[config.mk]
export PLATFORM = asap7
export DESIGN_NAME = ctrl_fsm
export DESIGN_NICKNAME = d
export VERILOG_FILES = /design/src/rtl/ctrl_fsm.sv
export SDC_FILE = /design/constraint.sdc
export NUM_CORES = 1
export LEC_CHECK = 0
export BUFFER_PORTS_ARGS = -buffer_cell BUFx4_ASAP7_75t_R
export CAP_MARGIN = 30
export CELL_PAD_IN_SITES_DETAIL_PLACEMENT = 2
export CELL_PAD_IN_SITES_GLOBAL_PLACEMENT = 2
export CORE_AREA = 1 1 9.4 9.6
export CORNER = BC
export DETAILED_ROUTE_END_ITERATION = 8
export DIE_AREA = 0 0 10.4 10.6
export PLACE_DENSITY_LB_ADDON = 0.1
export SLEW_MARGIN = 20
export SYNTH_ARGS = -nofsm -noshare
export SYNTH_HDL_FRONTEND = slang
export SYNTH_SLANG_ARGS = --single-unit
[constraint.sdc]
# times in ps, capacitances in fF
create_clock -name clock -period 410 [get_ports clock]
set_clock_uncertainty 10 [all_clocks]
set_input_delay 41 -clock clock [delete_from_list [all_inputs] [get_ports clock]]
set_output_delay 41 -clock clock [all_outputs]
set_load 2 [all_outputs]
[src/rtl/ctrl_fsm.sv]
// ctrl_fsm: opcode decoder plus multi-cycle sequencer for the core.
//
// Decodes the instruction opcode into datapath control strobes. Adds three
// sequencing behaviours on top of the decode:
//   - mult/div take MULDIV_CYCLES cycles in total.
//   - in/out wait for a fresh push-button press.
//   - halt stops the core until reset.
//
// Parameters:
//   OPCODE_W      opcode width; real opcodes use the low 6 bits
//   ALU_W         alu_code width; "no-op" is all ones
//   MULDIV_CYCLES total cycles for mult/div (minimum 1)
//
// Ports:
//   clock                   rising-edge clock
//   reset                   synchronous, active-high
//   Button                  asynchronous push-button (I/O acknowledge)
//   Valid, Opcode           new instruction presented this cycle
//   alu_code                ALU operation
//   ALU, branch, Halt, Im, In, Jal, Jr, Jump, Write, WriteMem, useStk,
//   type_r                  datapath controls
//   Stall                   hold PC/IR; the instruction has not committed
module ctrl_fsm #(
  parameter int OPCODE_W      = 6,
  parameter int ALU_W         = 5,
  parameter int MULDIV_CYCLES = 4
) (
  input  logic                clock,
  input  logic                reset,
  input  logic                Button,
  input  logic                Valid,
  input  logic [OPCODE_W-1:0] Opcode,
  output logic [ALU_W-1:0]    alu_code,
  output logic                ALU,
  output logic                branch,
  output logic                Halt,
  output logic                Im,
  output logic                In,
  output logic                Jal,
  output logic                Jr,
  output logic                Jump,
  output logic                Write,
  output logic                WriteMem,
  output logic                useStk,
  output logic                type_r,
  output logic                Stall
);

  // The counter only ever holds MULDIV_CYCLES-2 down to 0.
  localparam int CNT_W = (MULDIV_CYCLES > 2) ? $clog2(MULDIV_CYCLES - 1) : 1;
  localparam logic [CNT_W-1:0] CNT_LOAD =
      CNT_W'((MULDIV_CYCLES > 1) ? (MULDIV_CYCLES - 2) : 0);

  typedef logic [OPCODE_W-1:0] op_t;

  typedef enum logic [1:0] {
    S_RUN    = 2'd0,
    S_MULDIV = 2'd1,
    S_IOWAIT = 2'd2,
    S_HALTED = 2'd3
  } state_t;

  typedef struct packed {
    logic [ALU_W-1:0] code;
    logic alu;
    logic branch;
    logic halt;
    logic im;
    logic in_en;
    logic jal;
    logic jr;
    logic jump;
    logic write;
    logic wmem;
    logic stk;
    logic type_r;
  } ctl_t;

  function automatic ctl_t ctl_idle();
    ctl_t c;
    c      = '0;
    c.code = '1;
    return c;
  endfunction

  // Opcodes are compared at full width, so any set upper bit falls to default.
  function automatic ctl_t decode(input op_t op);
    ctl_t c;
    c = ctl_idle();
    case (op)
      op_t'(6'o01): c.halt = 1'b1;
      op_t'(6'o02): begin c.alu = 1'b1; c.write = 1'b1; c.type_r = 1'b1; c.code = ALU_W'(3'd0); end
      op_t'(6'o03): begin c.alu = 1'b1; c.write = 1'b1; c.type_r = 1'b1; c.code = ALU_W'(3'd1); end
      op_t'(6'o04): begin c.alu = 1'b1; c.write = 1'b1; c.type_r = 1'b1; c.code = ALU_W'(3'd3); end
      op_t'(6'o05): begin c.alu = 1'b1; c.write = 1'b1; c.type_r = 1'b1; c.code = ALU_W'(3'd4); end
      op_t'(6'o22): begin c.alu = 1'b1; c.write = 1'b1; c.type_r = 1'b1; c.code = ALU_W'(3'd6); end
      op_t'(6'o23): begin c.alu = 1'b1; c.write = 1'b1; c.type_r = 1'b1; c.code = ALU_W'(3'd7); end
      op_t'(6'o24): begin c.alu = 1'b1; c.im = 1'b1; c.write = 1'b1; c.code = ALU_W'(3'd0); end
      op_t'(6'o25): begin c.alu = 1'b1; c.im = 1'b1; c.write = 1'b1; c.code = ALU_W'(3'd1); end
      op_t'(6'o26): begin c.alu = 1'b1; c.im = 1'b1; c.write = 1'b1; c.code = ALU_W'(3'd5); end
      op_t'(6'o06): begin c.alu = 1'b1; c.write = 1'b1; c.code = ALU_W'(3'd2); end
      op_t'(6'o20): begin c.branch = 1'b1; c.code = ALU_W'(3'd1); end
      op_t'(6'o21): c.code = ALU_W'(3'd1);
      op_t'(6'o07): begin c.im = 1'b1; c.write = 1'b1; c.code = ALU_W'(3'd0); end
      op_t'(6'o10): begin c.im = 1'b1; c.wmem = 1'b1; c.code = ALU_W'(3'd0); end
      op_t'(6'o11): begin c.im = 1'b1; c.wmem = 1'b1; c.stk = 1'b1; end
      op_t'(6'o12): begin c.im = 1'b1; c.write = 1'b1; c.stk = 1'b1; end
      op_t'(6'o13): begin c.alu = 1'b1; c.im = 1'b1; c.in_en = 1'b1; c.write = 1'b1; c.code = ALU_W'(3'd5); end
      op_t'(6'o14): c.code = '1;
      op_t'(6'o15): c.jr = 1'b1;
      op_t'(6'o16): c.jump = 1'b1;
      op_t'(6'o17): begin c.jal = 1'b1; c.jump = 1'b1; end
      default:      c.code = '1;
    endcase
    return c;
  endfunction

  state_t           state_r, state_nxt_s;
  logic [CNT_W-1:0] cnt_r, cnt_nxt_s;
  op_t              op_q, op_nxt_s;
  logic             sync1_r, sync2_r, sync2_d_r, btn_rise_r;
  ctl_t             ctl_s;
  logic             stall_s, hold_halt_s;

  // Button synchroniser and registered rising-edge detector.
  always_ff @(posedge clock) begin
    if (reset) begin
      sync1_r    <= 1'b0;
      sync2_r    <= 1'b0;
      sync2_d_r  <= 1'b0;
      btn_rise_r <= 1'b0;
    end else begin
      sync1_r    <= Button;
      sync2_r    <= sync1_r;
      sync2_d_r  <= sync2_r;
      btn_rise_r <= sync2_r & ~sync2_d_r;
    end
  end

  // FSM state, mult/div counter and latched opcode.
  always_ff @(posedge clock) begin
    if (reset) begin
      state_r <= S_RUN;
      cnt_r   <= '0;
      op_q    <= '0;
    end else begin
      state_r <= state_nxt_s;
      cnt_r   <= cnt_nxt_s;
      op_q    <= op_nxt_s;
    end
  end

  // Next-state logic and pre-commit control selection.
  always_comb begin
    state_nxt_s = state_r;
    cnt_nxt_s   = cnt_r;
    op_nxt_s    = op_q;
    ctl_s       = ctl_idle();
    stall_s     = 1'b0;
    hold_halt_s = 1'b0;
    if (reset) begin
      state_nxt_s = S_RUN;
    end else begin
      case (state_r)
        S_RUN: begin
          if (Valid) begin
            ctl_s = decode(Opcode);
            if (((Opcode == op_t'(6'o04)) || (Opcode == op_t'(6'o05))) && (MULDIV_CYCLES > 1)) begin
              op_nxt_s    = Opcode;
              cnt_nxt_s   = CNT_LOAD;
              stall_s     = 1'b1;
              state_nxt_s = S_MULDIV;
            end else if ((Opcode == op_t'(6'o13)) || (Opcode == op_t'(6'o14))) begin
              op_nxt_s    = Opcode;
              stall_s     = 1'b1;
              hold_halt_s = 1'b1;
              state_nxt_s = S_IOWAIT;
            end else if (Opcode == op_t'(6'o01)) begin
              stall_s     = 1'b1;
              state_nxt_s = S_HALTED;
            end else begin
              state_nxt_s = S_RUN;
            end
          end else begin
            state_nxt_s = S_RUN;
          end
        end
        S_MULDIV: begin
          ctl_s = decode(op_q);
          if (cnt_r != '0) begin
            stall_s   = 1'b1;
            cnt_nxt_s = cnt_r - CNT_W'(1);
          end else begin
            state_nxt_s = S_RUN;
          end
        end
        S_IOWAIT: begin
          ctl_s = decode(op_q);
          if (btn_rise_r) begin
            state_nxt_s = S_RUN;
          end else begin
            stall_s     = 1'b1;
            hold_halt_s = 1'b1;
          end
        end
        S_HALTED: begin
          stall_s     = 1'b1;
          hold_halt_s = 1'b1;
        end
        default: state_nxt_s = S_RUN;
      endcase
    end
  end

  // Commit-only strobes are masked whenever the instruction is still stalled.
  assign alu_code = ctl_s.code;
  assign ALU      = ctl_s.alu;
  assign Im       = ctl_s.im;
  assign useStk   = ctl_s.stk;
  assign type_r   = ctl_s.type_r;
  assign Halt     = ctl_s.halt | hold_halt_s;
  assign Stall    = stall_s;
  assign Write    = ctl_s.write  & ~stall_s;
  assign WriteMem = ctl_s.wmem   & ~stall_s;
  assign Jump     = ctl_s.jump   & ~stall_s;
  assign Jr       = ctl_s.jr     & ~stall_s;
  assign Jal      = ctl_s.jal    & ~stall_s;
  assign branch   = ctl_s.branch & ~stall_s;
  assign In       = ctl_s.in_en  & ~stall_s;

endmodule

==> results.ini, run 1 <==
[setup_path]
worst-endpoint-arrival_ps=260
required_time_of_the_worst_setup_path_ps=359
cp_slowest_cell=DFFHQNx1
cp-start-kind=flip-flop
crit_path_end_kind=output pin
critical-path-top-cell-by-count=OA211x2
ff2ff_path_depth=5
critPathTopFamily=simple AND/OR/NAND/NOR gates
critical_path_peak_fanout=12
critical_path_class=reg -> out
cp_num_buf_inv=1
cpPeakStageDelay_ps=64
timing.critical_path.cells=AND3x1, AND2x2, OA211x2, AO221x1, OA211x2, BUFx4
cp_num_cells=6

[clock_network]
clk-insertion-delay-late_ps=32
numClockSinks=14
postCtsHoldBufs=0
post-cts-setup-buffers=0
numCtsBuffers=3
tritoncts_clock_tree=done
h-tree-depth=1
ctsLongestPathBuffers=2
clkTransAtPathRegs_ps=20
post_cts_resize_count=0
cts-root-buf=BUFx2

[status]
outcome=finished clean

[floorplan]
core_area_um2=70.06
boundary_pin_count=28
die-width_um=10.40
placementRows=31
initial_core_util_pct=38.23
floorplan.die_area_um2=110.2
die_height_um=10.60

[worst_hold_path]
min_path_cells=2
timing.hold.worst.class=in -> reg

[final_layout]
final_layout_size_suffix_gt1_share_pct=34.26
num-fill-cells=504
final_net_count=262
n_antenna_cell=0
areaGrowthSynthToFinish_pct=9.855
final_cell_mix=AND3x1, BUFx4, INVx1

[global_route]
grt_start_max_net_pins=25
global_route_wire_length_before_repair_um=1133
grtUsageTotal_pct=7.872
first_global_vias=2188
grt.overflow.total=0

[route]
detailedRoute.firstPassIterationCount=4
routed_wire_length_per_instance_um=2.262
detail_route.iter0.violations=103
avgViaCountPerCell=7.364
dr_total_vias=2305
drc=0
final_antenna_net_count=0
detail_route.wirelength_um=708

[placement]
portBuffers=27
dp_worst_setup_slack_ps=139.1
gp_congestion=0.5604
detailedPlacementHpwl_um=532.8

[power_and_ir_drop]
power_mw=0.1329
power_density_nw_per_um2=4518
cellLeakagePower_nw=20.42
vdd_ir_drop_max_mv=1.404

[sta]
rsz0062_at_grt=false
slew_headroom_pct=66.14
worst_slack_ps=99.40
worst-slew-pin-transition_ps=108.4
setup_total_negative_slack_ps=0
timing.final.hold_violations=0
finalSetupViolations=0
timing.final.crit_share_pct=75.76
timing.fmax_mhz=3220
post-route-min-period_ps=310.6
final_max_slew_viols=0

[synth]
synthesis.yosys.warnings=1
syn_area_per_cell_um2=0.1093
asyncSetResetFlopFracSynth_pct=0
synth_flop_cell=DFFHQNx1
synthesis.nets=255
number_of_register_bits_inferred_by_synthesis=14
synthesis.area_um2=26.78
netlist-cell-type-count=36
syn_inst=245
synth-seq-area-share_pct=15.24

[flow_run]
drv_cap=0

[layer usage]
| metal | routed length [um] | share of wire [%] | global-route usage (%) |
|---|---|---|---|
| M2 | 305 | 43 | 19.07 |
| M3 | 359 | 51 | 16.10 |
| M4 | 23 | 3.2 | 1.343 |
| M5 | 19 | 2.7 | 1.270 |
| M6 | 0 | 0 | 0 |
| M7 | 0 | 0 | 0 |
[path summary, 6_finish.rpt]
check	slack [ps]	endpoint	startpoint
worst max register to register	184	op_q[2]$_SDFFE_PP0P_	state_r[1]$_SDFFE_PP0P_
worst min register to register	23	sync2_r$_SDFF_PP0_	sync1_r$_SDFF_PP0_
worst max-delay path	99	Write	state_r[1]$_SDFFE_PP0P_
worst min-delay path	15	sync1_r$_SDFF_PP0_	Button
[flip-flops by register name, summed over array words and instances (netlist names)]
| signal | cells |
|---|---|
| btn_rise_r | 1 |
| sync1_r | 1 |
| sync2_r | 1 |
| state_r | 2 |
| sync2_d_r | 1 |
| op_q | 6 |
| cnt_r | 2 |
[Yosys cell counts (3+ instances only)]
| library cell | number | area share, % |
|---|---|---|
| AND3x1 | 27 | 8.8 |
| INVx1 | 19 | 3.1 |
| AO21x1 | 15 | 4.9 |
| NAND2x1 | 13 | 4.2 |
| XOR2x2 | 4 | 2.4 |
| OR3x1 | 9 | 2.9 |
| AO221x1 | 7 | 3.8 |
| OR4x1 | 5 | 1.9 |
| OA211x2 | 15 | 6.5 |
| AO32x1 | 5 | 2.2 |
| DFFHQNx1 | 14 | 15 |
| AND4x1 | 11 | 4.2 |
| AND2x2 | 12 | 3.9 |
| BUFx2 | 19 | 5.2 |
| NOR2x1 | 15 | 4.9 |
| AOI21x1 | 6 | 2.6 |
| BUFx6f | 3 | 1.6 |
| AND5x1 | 4 | 1.7 |
| OAI21x1 | 8 | 3.5 |
| OA21x2 | 12 | 4.6 |
[area by class of cell]
class / count / area [um^2] / share of cell area (%)
Clock buffer: 4 / 0.3353 / 1.140
Inverter: 21 / 0.9477 / 3.221
Multi-Input combinational cell: 185 / 19.49 / 66.25
Sequential cell: 14 / 4.082 / 13.88
Tap cell: 62 / 1.808 / 6.145
Timing Repair Buffer: 27 / 2.756 / 9.366
[cells by family (layout without fill, tap and decap cells)]
family	count (synthesis)	in the layout	share of synthesized area [%]
AOI/OAI and AO/OA	75	75	32.55
DFF	14	14	15.24
and+or+nand+nor	103	103	35.98
buffers and inverters	46	52	11.98
xor gates and xnor gates	7	7	4.246
[report_power, final]
part           leakage, nW  internal, mW  switching [mW]  total (mW)
sequential            2.30        0.0524         0.00243      0.0548
clock                0.217        0.0158          0.0179      0.0336
combinational         17.9        0.0199          0.0246      0.0445
[stage by stage]
stage                     instance area [um^2]  hold slack [ps]  util [%]  instances
after floorplan                          26.78            22.83         -        245
after global placement                   29.09            22.95     41.52        309
after detailed placement                 29.09            23.30     41.52        309
after CTS                                29.42            14.49     42.00        313
after global routing                     29.42            13.53     42.00        313
final                                    29.42            14.74     42.00        313
(Power assumes the default switching activity.)
==> run 2, diff against run 1 <==
CORE_AREA = 1 1 9.8 10   (was 1 1 9.4 9.6)
DIE_AREA = 0 0 10.8 11   (was 0 0 10.4 10.6)
clock period = 320 ps   (was 410 ps; I/O delays follow)
==> results.ini, run 2 (synthesis results as in run 1) <==
[status]
outcome=finished clean

[sta]
worst-slew-pin-transition_ps=109.0
timing.final.crit_share_pct=94.35
rsz0062_at_grt=false
worst_slack_ps=18.09
post-route-min-period_ps=301.9
final_max_slew_viols=0
holdWs_ps=5.516
timing.final.hold_violations=0
slew_headroom_pct=65.92
timing.fmax_mhz=3312
setup_total_negative_slack_ps=0
finalSetupViolations=0

[power_and_ir_drop]
power_density_nw_per_um2=5752
vdd_ir_drop_max_mv=1.066
cellLeakagePower_nw=20.93
power_mw=0.1719

[final_layout]
reg_top3=op_q (6), cnt_r (2), state_r (2)
top_register=op_q
final_cell_mix=AND3x1, BUFx4, INVx1
final_util_pct=38.35
stdcell_count=321
largest_reg_flops=6
areaGrowthSynthToFinish_pct=11.60
final_layout_size_suffix_gt1_share_pct=35.29
final_instance_area_um2=29.89
final_net_count=266
n_antenna_cell=0

[clock_network]
numClockSinks=14
clk-insertion-delay-late_ps=32
ctsLongestPathBuffers=2
postCtsHoldBufs=0
h-tree-depth=1
post-cts-setup-buffers=0
clkTransAtPathRegs_ps=21
numCtsBuffers=3
tritoncts_clock_tree=done
cts-root-buf=BUFx2
post_cts_resize_count=0

[setup_path]
critPathTopFamily=simple AND/OR/NAND/NOR gates
reg2reg_setup_slack_ps=93
cp_slowest_cell=DFFHQNx1
critical-path-top-cell-by-count=OA211x2
timing.critical_path.cells=AND3x1, AND2x2, OA211x2, AO221x1, OA211x2, BUFx4
critical_path_peak_fanout=12
cpPeakStageDelay_ps=63
worst-endpoint-arrival_ps=260
required_time_of_the_worst_setup_path_ps=278
cp_num_buf_inv=1
critical_path_class=reg -> out
crit_path_end_kind=output pin
cp-start-kind=flip-flop

[placement]
place_area_um2=29.55
gp_congestion=0.5308
portBuffers=27
place.detailed.instances=317
detailedPlacementHpwl_um=566
dp_worst_setup_slack_ps=58.66

[route]
detail_route.iter0.violations=69
detailedRoute.firstPassIterationCount=3
avgViaCountPerCell=7.377
drc=0
routed_wire_length_per_instance_um=2.318
final_antenna_net_count=0
detail_route.wirelength_um=744
dr_total_vias=2368

[floorplan]
core_area_um2=77.94
placementRows=33
boundary_pin_count=28
floorplan.die_area_um2=118.8
die-width_um=10.80
die_height_um=11
initial_core_util_pct=34.36

[flow_run]
drv_cap=0

[global_route]
grt_start_max_net_pins=25
grt.overflow.total=0
global_route_wire_length_before_repair_um=1202
first_global_vias=2305
grtUsageTotal_pct=7.874

[worst_hold_path]
timing.hold.worst.class=in -> reg

## run 2: cell count changes in the layout (fill, tap and decap cells not counted), sizes merged
cell / delta
BUF: +4
## run 2: path summary, 6_finish.rpt
path | start | endpoint | cells after the start
setup / recovery | state_r[1]$_SDFFE_PP0P_ | Write | 6
hold reg to reg | sync1_r$_SDFF_PP0_ | sync2_r$_SDFF_PP0_ | 1
setup reg to reg | state_r[1]$_SDFFE_PP0P_ | op_q[2]$_SDFFE_PP0P_ | 6
hold / removal | Button | sync1_r$_SDFF_PP0_ | 2
## run 2: routing by layer
layer / vias up / wire [um] / global-route usage, %
M1: 917 / - / -
M2: 1334 / 322 / 19.60
M3: 99 / 361 / 15.60
M4: 18 / 42 / 0.9457
M5: 0 / 18 / 1.924
M6: 0 / 0 / 0
M7: - / 0 / 0
## run 2: final cells by class
cell class	instances	area, um^2
tap	66	1.925
clock buffer	4	0.3353
sequential	14	4.082
inverter	21	0.9477
timing repair buffer	31	3.106
multi-input combinational	185	19.49
fill	504	48.06
## run 2: power by group
part | switching [mW] | internal, mW | total, mW
Sequential | 0.00247 | 0.0671 | 0.0696
Combinational | 0.0325 | 0.0261 | 0.0586
Clock | 0.0235 | 0.0202 | 0.0437
Total | 0.0585 | 0.113 | 0.172
